===== src/rtl/memory_arbiter.sv =====
// memory_arbiter: arbitrates instruction fetch and data read/write onto a single-ported RAM,
// holds each transaction until ram_ready, returns one-cycle hit pulses and flags a stuck RAM.
module memory_arbiter #(
    parameter int TIMEOUT = 255
) (
    input  logic        CLK,
    input  logic        RST,
    input  logic        imemREN,
    input  logic [31:0] imemaddr,
    input  logic        dmemREN,
    input  logic        dmemWEN,
    input  logic [31:0] dmemaddr,
    input  logic [31:0] dmemstore,
    output logic        ihit,
    output logic [31:0] imemload,
    output logic        dhit,
    output logic [31:0] dmemload,
    output logic        ram_ren,
    output logic        ram_wen,
    output logic [31:0] ram_addr,
    output logic [31:0] ram_store,
    input  logic [31:0] ram_load,
    input  logic        ram_ready,
    output logic        bus_err
);
    localparam int CW = ($clog2(TIMEOUT + 1) < 8) ? 8 : $clog2(TIMEOUT + 1);
    typedef enum logic [2:0] {IDLE, IFETCH, DREAD, DWRITE, RESP} state_t;
    state_t r_state, w_next;
    logic [CW-1:0] r_cnt;
    logic [31:0] r_addr, r_store, r_iload, r_dload;
    logic r_ren, r_wen, r_ihit, r_dhit, r_berr;
    logic w_access, w_timeout, w_issue;
    logic w_ren_n, w_wen_n, w_ihit_n, w_dhit_n;

    assign w_access  = r_state inside {IFETCH, DREAD, DWRITE};
    assign w_timeout = w_access && !ram_ready && r_cnt == CW'(TIMEOUT - 1);
    assign w_issue   = r_state == IDLE && w_next != IDLE;

    always_ff @(posedge CLK) begin
        r_state <= RST ? IDLE : w_next;
    end

    always_comb begin
        w_next = r_state;
        case (r_state)
            IDLE:    w_next = dmemWEN ? DWRITE : dmemREN ? DREAD : imemREN ? IFETCH : IDLE;
            RESP:    w_next = IDLE;
            default: w_next = ram_ready ? RESP : w_timeout ? IDLE : r_state;
        endcase
    end

    // Outputs are decoded from the next state and registered, so nothing reaches a port combinationally.
    always_comb begin
        w_ren_n  = w_next == IFETCH || w_next == DREAD;
        w_wen_n  = w_next == DWRITE;
        w_ihit_n = w_next == RESP && r_state == IFETCH;
        w_dhit_n = w_next == RESP && (r_state == DREAD || r_state == DWRITE);
    end

    always_ff @(posedge CLK) begin
        if (RST) begin
            r_ren   <= 1'b0;
            r_wen   <= 1'b0;
            r_ihit  <= 1'b0;
            r_dhit  <= 1'b0;
            r_berr  <= 1'b0;
            r_cnt   <= '0;
            r_addr  <= '0;
            r_store <= '0;
            r_iload <= '0;
            r_dload <= '0;
        end else begin
            r_ren  <= w_ren_n;
            r_wen  <= w_wen_n;
            r_ihit <= w_ihit_n;
            r_dhit <= w_dhit_n;
            r_cnt  <= !w_access ? '0 : !ram_ready ? r_cnt + 1'b1 : r_cnt;
            if (w_issue) begin
                r_addr <= (dmemWEN || dmemREN) ? dmemaddr : imemaddr;
                if (dmemWEN) r_store <= dmemstore;
            end
            if (ram_ready && r_state == IFETCH) r_iload <= ram_load;
            if (ram_ready && r_state == DREAD) r_dload <= ram_load;
            if (w_timeout) r_berr <= 1'b1;
        end
    end

    assign ram_ren   = r_ren;
    assign ram_wen   = r_wen;
    assign ram_addr  = r_addr;
    assign ram_store = r_store;
    assign ihit      = r_ihit;
    assign dhit      = r_dhit;
    assign imemload  = r_iload;
    assign dmemload  = r_dload;
    assign bus_err   = r_berr;
endmodule


===== config.mk =====
export PLATFORM = ihp-sg13g2
export DESIGN_NAME = memory_arbiter
export DESIGN_NICKNAME = d
export VERILOG_FILES = /design/src/rtl/memory_arbiter.sv
export SDC_FILE = /design/constraint.sdc
export NUM_CORES = 1
export LEC_CHECK = 0
export BUFFER_PORTS_ARGS = -buffer_cell sg13g2_buf_2
export CORE_UTILIZATION = 30
export DETAILED_ROUTE_END_ITERATION = 6
export GPL_TIMING_DRIVEN = 0
export PLACE_DENSITY_LB_ADDON = 0.3
export SLEW_MARGIN = 20
export SYNTH_ARGS = -nofsm -noshare
export SYNTH_HDL_FRONTEND = slang
export SYNTH_SLANG_ARGS = --single-unit

===== constraint.sdc =====
create_clock -name CLK -period 1.1 [get_ports CLK]
set_clock_uncertainty 0.1 [all_clocks]
set_input_delay 0.165 -clock CLK [delete_from_list [all_inputs] [get_ports CLK]]
set_output_delay 0.165 -clock CLK [all_outputs]
set_load 0.03 [all_outputs]

==> summary.txt, run 1 <==
Setup path
  • CP Max Fanout: 8
  • Crit path DAT: 1330 ps
  • CP max stage delay: 200 ps
  • FF-to-FF setup slack: -90 ps
  • WP data required: 1240 ps
  • Cell breakdown of the critical path: nor3_2 -> buf_2 -> and2_1 -> buf_8 -> buf_8 -> buf_16 -> nand2_2 -> a21oi_2
  • CP max-delay cell: dfrbpq_2
  • Crit end category: register
  • Type of origin of the critical path: register
  • Most frequent CP cell: buf_8
  • R2r startpoint: r_state[0]
  • Worst Setup SP: r_state[0]
  • Setup CP Type: reg2reg

CTS
  • Clock slew at reported path FFs: 30 ps
  • CTS tree: built
  • Cts bufs inserted: 49
  • Htree depth: 5
  • Clock latency on the worst-skew pair: 370 ps
  • Clock root cell: buf_8
  • CTS sink cnt: 144
  • Max Buffers Root-to-Sink: 3

Layout
  • Proportion of layout cells with a drive suffix above 1: 0.483
  • Layout fillers: 2004
  • Nets: 1534
  • Commonest cells after routing, fill and taps aside: 274 x buf_2, 144 x tiehi, 139 x nand2_1
  • Layout Area Growth over Synthesis: 89.2%
  • Antenna diode count: 0
  • Finished Layout Cells: 1414
  • Fin util: 0.579
  • Most common cell after layout, fill and taps aside: buf_2

Floorplan
  • # Taps: 0
  • Die H: 235 µm
  • Core Region: 39200 µm²
  • I/O Pins: 267
  • Site Rows: 52
  • Initial cell density of the core: 0.306
  • DIE WIDTH: 235 µm
  • Die Area: 55200 µm²

STA
  • Max-fanout violation count: 1
  • Hold Slack: 38.7 ps
  • Max-slew headroom: 0.873
  • Fin worst setup slack: -90.5 ps
  • RSZ-0062 raised after global routing: yes
  • Slew @ Worst Pin: 319 ps
  • Max Transition Viols Final: 0
  • Final period utilization: 1.08
  • Min cycle time layout: 1190 ps
  • Final setup viols: 90
  • Fin. Hold Viols: 0
  • Max Fclk: 840 MHz

Route
  • DR vias/cell: 5.06
  • DR iter-0 viols: 465
  • Routed len/inst: 26.6 µm
  • ANT nets after route: 0
  • Drt total wl: 37700 µm
  • DRT Pass-1 Iters: 4
  • Vias: 7152
  • DRC: 0

GRT
  • Largest net degree at the start of global routing: 17
  • Global-route wire length before repair: 55600 µm
  • Vias in the first global route: 7491
  • Grt total ovfl: 0
  • GRT Overall Usage: 0.0883
  • Initial antenna violation count: 0

Power and ir drop
  • PwrDens: 765 nW/µm²
  • LEAKAGE: 1.27 µW
  • Worst VDD drop: 14.8 mV
  • Tot Pwr: 17400 µW

Yosys
  • Count of different cell masters after synthesis: 28
  • Sequential share of the synthesized area: 0.588
  • Cell Area, Synth: 12000 µm²
  • Cell taking the most area after synthesis: dfrbpq_1
  • Synth top area share: 0.588
  • Synthesized area per cell: 16.8 µm²
  • Synthesis-stage register bit count: 144
  • Mapped Cells: 713
  • Yosys warns: 1
  • Synth top area cells: dfrbpq_1 59%, nand2_1 16%, a21oi_1 12%

Min path
  • Worst Hold Launch: dmemREN
  • Worst Hold Class: in2reg

Place
  • Post-DP HPWL: 25600 µm
  • Placed cell count: 1167
  • Buffers on Ports: 265
  • GPL Wtd Cong: 0.535

Outcome
  • Run status: complete, but fails checks
  • Failing checks: fanout limit, setup timing

Run
  • MaxCap Viol Count: 0
## registers in the layout, summed over array words and instances (netlist names), 3 cells and up
signal	flops
r_cnt	8
imemload	32
ram_addr	32
ram_store	32
dmemload	32
r_state	3
## cells by family after synthesis
group           after synthesis  share of synthesized area
compound gates              165                      0.128
xor+xnor                      8                    0.00968
buf+inv                      57                     0.0602
flops                       144                      0.588
other cells                   1                   0.000605
simple gates                338                      0.213
## stage by stage
| stage | setup TNS (ps) | setup WS (ps) | area, µm² |
|---|---|---|---|
| floorplan | 0 | 14.4 | 13000 |
| global placement | -21880 | -239 | 15400 |
| detailed placement | -54810 | -677 | 15800 |
| CTS | -7070 | -108 | 21800 |
| global route | -11840 | -154 | 22700 |
| finish | -3230 | -90.5 | 22700 |
## final timing paths
path / endpoint / cells past startpoint
worst max-delay path: ram_store[25] / 8
worst min register to register: bus_err / 2
worst min-delay path: ram_addr[1] / 6
worst max register to register: ram_store[25] / 8
## layout make-up
type                            count  area [µm²]  share of cell area
Buffer                             52        1090              0.0481
Clock buffer                       49        1500              0.0662
Clock inverter                     16        87.1             0.00384
Inverter                            2        14.5            0.000639
Multi-Input combinational cell    511        5390               0.237
Sequential cell                   144        7070               0.311
Tie cell                          144        1050              0.0460
Timing Repair Buffer              496        6500               0.286
## synthesized netlist by cell type
cell / count
a21oi_2: 8
o21ai_1: 4
nor2_1: 47
or3_1: 1
buf_8: 15
and3_1: 2
xnor2_1: 3
buf_2: 9
or2_1: 1
inv_1: 2
nor3_1: 3
dfrbpq_1: 144
a21oi_1: 153
nor3_2: 1
nand2_1: 263
nand2_2: 1
nor2_2: 2
nor4_2: 2
nand3b_1: 1
buf_1: 24
nor2b_1: 7
nand2b_1: 1
buf_4: 7
and2_1: 2
xor2_1: 5
tiehi: 1
nand3_1: 2
nand4_1: 2
## per-layer routing
metal,GRT usage,vias to the layer above,wire [µm]
Metal1,-,3692,-
Metal3,0.136,143,15900
Metal4,0.000315,0,943
Metal2,0.226,3317,20900
Metal5,0,-,0
## power breakdown
part,switching (µW),internal (µW)
logic,1550,1790
clock network,1960,4350
registers,147,7570
total,3650,13700
## worst max-delay path: cells and delay by family, from the launching register on
family	cells	cell delay, ps
buffers and inverters	4	380
AOI/OAI and AO/OA	1	80
DFF	1	200
and+or+nand+nor	3	300
## repair_timing
action	CTS	global route
hold buffers	130	0
setup buffers	38	19
resized for setup	273	163
pin swaps	65	65
endpoints found under the setup margin	134	137
hold endpoints to repair	130	0
Power figures use the tool's default switching activity.
==> run 2: changes to the inputs <==
--- a/config.mk
+++ b/config.mk
@@ -9,7 +9,9 @@
 export CORE_UTILIZATION = 30
 export DETAILED_ROUTE_END_ITERATION = 6
 export GPL_TIMING_DRIVEN = 0
-export PLACE_DENSITY_LB_ADDON = 0.3
+export PLACE_DENSITY = 0.55
+export REMOVE_ABC_BUFFERS = 1
+export SETUP_SLACK_MARGIN = 0.15
 export SLEW_MARGIN = 20
 export SYNTH_ARGS = -nofsm -noshare
 export SYNTH_HDL_FRONTEND = slang
==> run 2 against run 1 <==
  * The flow still finishes with violations (fanout limit, setup timing)
  * Utilization is 2.2 points higher
  * Sequential power is 0.8% higher
  * Count of clock-buffer cells in the layout stayed put
  * Via count up 1.7%
  * Die area stayed put
  * Wire length increased by 1.6%
  * Setup slack got worse by 11 ps
  * Final area rose by 3.8%
  * Global-route usage fell by 0.32 points
  * Non-clock buffer count up 38
  * Critical endpoint is now ram_store[19]
==> summary.txt, run 2 (synthesized netlist as in run 1, its figures left out) <==
Route
  • Vias: 7275 (was 7152)
  • ANT nets after route: 0 (unchanged)
  • WL Metal2: 21300 µm (was 20900 µm)
  • DRT Pass-1 Iters: 4 (unchanged)
  • Metal4 Routed Length: 901 µm (was 943 µm)
  • DRC: 0 (unchanged)
  • Drt total wl: 38300 µm (was 37700 µm)
  • DR vias/cell: 5.01 (was 5.06)
  • Routed len/inst: 26.4 µm (was 26.6 µm)
  • DR iter-0 viols: 396 (was 465)
  • WL Metal3: 16000 µm (was 15900 µm)

CTS
  • Clock root cell: buf_8 (unchanged)
  • CTS sink cnt: 144 (unchanged)
  • Cts bufs inserted: 49 (unchanged)
  • Clock slew at reported path FFs: 30 ps (about the same)
  • Htree depth: 5 (unchanged)
  • CTS tree: built (unchanged)
  • Clock latency on the worst-skew pair: 370 ps (about the same)
  • Max Buffers Root-to-Sink: 3 (unchanged)

STA
  • RSZ-0062 raised after global routing: yes (unchanged)
  • Final setup viols: 101 (was 90)
  • Fin worst setup slack: -101 ps (was -90.5 ps)
  • Min cycle time layout: 1200 ps (was 1190 ps)
  • Max Transition Viols Final: 0 (unchanged)
  • Slew @ Worst Pin: 279 ps (was 319 ps)
  • Final period utilization: 1.09 (was 1.08)
  • Fin. Hold Viols: 0 (unchanged)
  • Max Fclk: 833 MHz (was 840 MHz)
  • Max-fanout violation count: 1 (unchanged)
  • Max-slew headroom: 0.889 (was 0.873)

Setup path
  • Crit path DAT: 1340 ps (was 1330 ps)
  • Setup CP Type: reg2reg (unchanged)
  • Crit end category: register (unchanged)
  • CP Max Fanout: 8 (unchanged)
  • WP data required: 1240 ps (about the same)
  • Type of origin of the critical path: register (unchanged)

Place
  • Buffers on Ports: 266 (was 265)
  • GPL Wtd Cong: 0.556 (was 0.535)
  • Post-DP HPWL: 24900 µm (was 25600 µm)
  • Placed cell count: 1142 (was 1167)

Layout
  • Fin util: 0.600 (was 0.579)
  • Proportion of layout cells with a drive suffix above 1: 0.459 (was 0.483)
  • Finished Layout Cells: 1452 (was 1414)
  • Layout Area Growth over Synthesis: 96.3% (was 89.2%)
  • Nets: 1572 (was 1534)
  • Commonest cells after routing, fill and taps aside: 190 x buf_2, 183 x nand2_1, 150 x buf_8 (was 274 x buf_2, 144 x tiehi, 139 x nand2_1)
  • Most common cell after layout, fill and taps aside: buf_2 (unchanged)
  • Antenna diode count: 0 (unchanged)

Floorplan
  • Site Rows: 52 (unchanged)
  • Die H: 235 µm (unchanged)
  • I/O Pins: 267 (unchanged)
  • Core Region: 39200 µm² (unchanged)
  • Initial cell density of the core: 0.306 (unchanged)
  • DIE WIDTH: 235 µm (unchanged)
  • # Taps: 0 (unchanged)
  • Die Area: 55200 µm² (unchanged)

Outcome
  • Failing checks: fanout limit, setup timing (unchanged)
  • Run status: complete, but fails checks (unchanged)

Power and ir drop
  • PwrDens: 746 nW/µm² (was 765 nW/µm²)
  • Worst VDD drop: 29.4 mV (was 14.8 mV)
  • LEAKAGE: 1.26 µW (was 1.27 µW)

GRT
  • Largest net degree at the start of global routing: 17 (unchanged)
  • Global-route wire length before repair: 53600 µm (was 55600 µm)
  • GRT Overall Usage: 0.0851 (was 0.0883)
  • Grt total ovfl: 0 (unchanged)
  • Initial antenna violation count: 0 (unchanged)
  • Vias in the first global route: 7342 (was 7491)

Min path
  • Worst Hold Class: in2reg (unchanged)

Run
  • MaxCap Viol Count: 0 (unchanged)
run 2: path summary, 6_finish.rpt:
kind / startpoint / end / slack [ps] / cells past startpoint
setup reg to reg: r_state[1] / ram_store[19] / -100 / 9
setup / recovery: r_state[1] / ram_store[19] / -100 / 9
hold / removal: ram_ready / r_cnt[0] / 30 / 4
hold reg to reg: bus_err / bus_err / 190 / 2
run 2: repair_timing:
item / in CTS / in global routing
hold buffers: 129 / 0
setup buffers: 48 / 68
endpoints found under the setup margin: 267 / 276
gates resized for setup: 299 / 317
hold endpoints to repair: 130 / 0
pin swaps: 57 / 41
run 2: critical path, cell delays in order (launching register included):
cell and delay (ps):
dfrbpq_2 190, nor3_2 160, buf_1 110, buf_2 80
nand2_2 80, buf_8 100, buf_16 80, buf_16 80
nand2_2 30, a21oi_2 60
run 2: layout make-up:
cell class                 instances  area (µm²)
fill                            1927       15700
timing repair buffer             586        8700
sequential                       144        7210
multi-input combinational        511        5010
clock buffer                      49        1500
tie                              144        1050
clock inverter                    16        87.1
inverter                           2        10.9
run 2: layer usage:
| layer | share of wire | global-route usage |
|---|---|---|
| Metal2 | 0.56 | 0.215 |
| Metal5 | 0.00018 | 0 |
| Metal3 | 0.42 | 0.133 |
| Metal4 | 0.024 | 0.000630 |
run 2: power breakdown:
group          internal (µW)  switching (µW)
registers               7620             160
logic                   1930            1510
clock network           4350            1990
total                  13900            3660
run 2: through the flow:
stage	power (µW)	hold WS (ps)	setup WS (ps)	TNS (ps)	instance area (µm²)
finish	17600	32.3	-101	-6040	23600
CTS	17000	10.7	-101	-3240	21300
global placement	9370	176	-3070	-197420	14700
floorplan	8630	118	-1640	-74640	12300
global route	18200	25.2	-173	-13220	23600
detailed placement	9420	186	-961	-54540	15300
==> run 3: changes to the inputs <==
--- a/config.mk
+++ b/config.mk
@@ -6,12 +6,11 @@
 export NUM_CORES = 1
 export LEC_CHECK = 0
 export BUFFER_PORTS_ARGS = -buffer_cell sg13g2_buf_2
-export CORE_UTILIZATION = 30
+export CORE_UTILIZATION = 46
 export DETAILED_ROUTE_END_ITERATION = 6
 export GPL_TIMING_DRIVEN = 0
-export PLACE_DENSITY = 0.55
+export PLACE_DENSITY = 0.79
 export REMOVE_ABC_BUFFERS = 1
-export SETUP_SLACK_MARGIN = 0.15
 export SLEW_MARGIN = 20
 export SYNTH_ARGS = -nofsm -noshare
 export SYNTH_HDL_FRONTEND = slang
==> constraint.sdc (replaced) <==
create_clock -name CLK -period 1.1 [get_ports CLK]
set_clock_uncertainty 0.1 [all_clocks]
set_input_delay 0.165 -clock CLK [delete_from_list [all_inputs] [get_ports CLK]]
set_output_delay 0.165 -clock CLK [all_outputs]
set_load 0.02 [all_outputs]
==> run 3 against run 2 <==
  * The run still ends with fanout limit, setup timing unresolved
  * Non-clock buffer count fell by 63
  * Critical path depth fell by 1
  * Critical path type unchanged
  * Die area fell by 30%
  * Global-route usage rose by 5.6 points
  * Largest cell class is now sequential cells
  * Count of clock-buffer cells in the layout did not move
  * Power fell by 2.1%
==> summary.txt, run 3 (synthesized netlist as in run 1, its figures left out) <==
Layout
  • Sequential Area: 7070 µm² (was 7210 µm²)
  • Fin util: 0.843 (was 0.600)
  • Proportion of layout cells with a drive suffix above 1: 0.429 (was 0.459)
  • Commonest cells after routing, fill and taps aside: 280 x buf_2, 195 x nand2_1, 144 x tiehi (was 190 x buf_2, 183 x nand2_1, 150 x buf_8)
  • Area of the multi-input gates: 5080 µm² (was 5010 µm²)
  • Layout Area Growth over Synthesis: 79.4% (was 96.3%)
  • Layout fillers: 759 (was 1927)
  • Antenna diode count: 0 (unchanged)
  • Most common cell after layout, fill and taps aside: buf_2 (unchanged)
  • Nets: 1509 (was 1572)

Route
  • WL Metal3: 16600 µm (was 16000 µm)
  • ANT nets after route: 0 (unchanged)
  • WL Metal2: 24600 µm (was 21300 µm)
  • Metal4 Routed Length: 5620 µm (was 901 µm)
  • DRC: 0 (unchanged)
  • Vias: 8272 (was 7275)
  • DRT Pass-1 Iters: 5 (was 4)
  • DR vias/cell: 5.96 (was 5.01)
  • DR iter-0 viols: 749 (was 396)
  • Drt total wl: 46900 µm (was 38300 µm)
  • Routed len/inst: 33.7 µm (was 26.4 µm)

STA
  • Max Transition Viols Final: 0 (unchanged)
  • RSZ-0062 raised after global routing: yes (unchanged)
  • Fin. Hold Viols: 0 (unchanged)
  • Max Fclk: 794 MHz (was 833 MHz)
  • Slew @ Worst Pin: 298 ps (was 279 ps)
  • Max-slew headroom: 0.881 (was 0.889)
  • Min cycle time layout: 1260 ps (was 1200 ps)
  • Max-fanout violation count: 1 (unchanged)
  • Hold Slack: 149 ps (was 32.3 ps)
  • Final setup viols: 114 (was 101)
  • Fin worst setup slack: -160 ps (was -101 ps)
  • Final period utilization: 1.15 (was 1.09)
  • Setup TNS: -7820 ps (was -6040 ps)

Floorplan
  • Core Region: 25500 µm² (was 39200 µm²)
  • # Taps: 0 (unchanged)
  • Initial cell density of the core: 0.470 (was 0.306)
  • Die H: 197 µm (was 235 µm)
  • Die Area: 38600 µm² (was 55200 µm²)
  • I/O Pins: 267 (unchanged)
  • Site Rows: 42 (was 52)
  • DIE WIDTH: 197 µm (was 235 µm)

Run
  • MaxCap Viol Count: 0 (unchanged)

Setup path
  • WP data required: 1250 ps (was 1240 ps)
  • Most frequent CP cell: buf_2
  • Crit path DAT: 1410 ps (was 1340 ps)
  • CP max stage delay: 210 ps (was 190 ps)
  • CP Max Fanout: 4 (was 8)
  • Worst reg2reg path depth: 8 (was 9)
  • Type of origin of the critical path: register (unchanged)
  • Worst path buffer plus inverter count: 3 (was 5)
  • FF-to-FF setup slack: -160 ps (was -100 ps)
  • Crit path max-delay family: buffers and inverters (unchanged)
  • Cell breakdown of the critical path: nor3_2 -> buf_2 -> buf_2 -> buf_2 -> o21ai_1 -> o21ai_1 -> xor2_1 -> and2_1 (was nor3_2 -> buf_1 -> buf_2 -> nand2_2 -> buf_8 -> buf_16 -> buf_16 -> nand2_2 -> a21oi_2)
  • Setup CP Type: reg2reg (unchanged)
  • CP max-delay cell: dfrbpq_2 (unchanged)
  • Crit end category: register (unchanged)
  • RR Endpoint: ram_ren (was ram_store[19])
  • R2r startpoint: r_state[2] (was r_state[1])

GRT
  • GRT Overall Usage: 0.142 (was 0.0851)
  • Vias in the first global route: 7625 (was 7342)
  • Grt total ovfl: 0 (unchanged)
  • Largest net degree at the start of global routing: 17 (unchanged)
  • Initial antenna violation count: 0 (unchanged)
  • Global-route wire length before repair: 60800 µm (was 53600 µm)

Power and ir drop
  • Clock Power Share: 0.375 (was 0.361)
  • Seq pwr share: 0.450 (was 0.443)
  • Internal power: 13500 µW (was 13900 µW)
  • Comb pwr share: 0.176 (was 0.196)
  • Worst VDD drop: 11.4 mV (was 29.4 mV)
  • Switch Pwr: 3740 µW (was 3660 µW)
  • PwrDens: 799 nW/µm² (was 746 nW/µm²)
  • LEAKAGE: 0.509 µW (was 1.26 µW)
  • Switching Share: 0.217 (was 0.208)

Place
  • Buffers on Ports: 266 (unchanged)
  • GPL Wtd Cong: 0.574 (was 0.556)
  • Post-DP HPWL: 23900 µm (was 24900 µm)

CTS
  • Clock root cell: buf_8 (unchanged)
  • Cts bufs inserted: 49 (unchanged)
  • Htree depth: 5 (unchanged)
  • CTS tree: built (unchanged)
  • Max Buffers Root-to-Sink: 3 (unchanged)
  • Clock slew at reported path FFs: 30 ps (about the same)
  • Clock latency on the worst-skew pair: 370 ps (about the same)
  • CTS sink cnt: 144 (unchanged)

Outcome
  • Run status: complete, but fails checks (unchanged)
  • Failing checks: fanout limit, setup timing (unchanged)

Min path
  • Worst Hold End: ram_store[8] (was r_cnt[0])
  • Worst Hold Class: in2reg (unchanged)
  • WHS Path Cells: 5 (was 4)
  • Worst Hold Launch: dmemWEN (was ram_ready)
## run 3: worst reg2reg max path, stage delays in order (launching register included)
cell and delay, ps:
dfrbpq_2 210, nor3_2 140, buf_2 110, buf_2 80, buf_2 70, o21ai_1 70
o21ai_1 110, xor2_1 160, and2_1 100
## run 3: layout make-up
class                      instances  area share
clock buffer                      49      0.0699
clock inverter                    16     0.00405
inverter                           2     0.00110
multi-input combinational        511       0.236
sequential                       144       0.328
tie                              144      0.0486
timing repair buffer             523       0.312
## run 3: worst max-delay path by stage
stage | from | end | slack [ps] | cells past startpoint
floorplan | dmemWEN | ram_addr[0] | -1640 | 4
global placement | dmemWEN | ram_addr[19] | -2930 | 6
detailed placement | dmemWEN | ram_addr[21] | -840 | 10
CTS | r_state[2] | ram_addr[2] | -80 | 8
global route | r_state[2] | dmemload[6] | -200 | 8
finish | r_state[2] | ram_ren | -160 | 8
## run 3: metrics by stage
step	cell area, µm²	worst slack, ps	std cells	total power (µW)
final	21500	-160	1389	17200
after global routing	21500	-202	1389	17600
after CTS	20200	-78.5	1370	16400
after detailed placement	15300	-838	1141	9260
after global placement	14700	-2930	1067	9200
after floorplan	12300	-1640	801	8510
## run 3: power groups by stage
stage / Combinational [µW] / Sequential, µW / Clock (µW)
detailed placement: 1520 / 7740 / 0
floorplan: 592 / 7910 / 0
global route: 3170 / 7750 / 6690
finish: 3020 / 7730 / 6440
CTS: 2380 / 7690 / 6300
global placement: 1480 / 7730 / 0
## run 3: timing repair
item | CTS | global route
setup endpoints to repair | 135 | 135
hold buffers | 133 | 0
setup buffers | 36 | 23
pin swaps | 25 | 64
gates resized for setup | 159 | 195
hold endpoints to repair | 132 | 0
## run 3: routing by layer
metal   GRT usage  share of wire
Metal2      0.395           0.52
Metal3      0.179           0.35
Metal4     0.0188           0.12
Metal5          0        0.00053
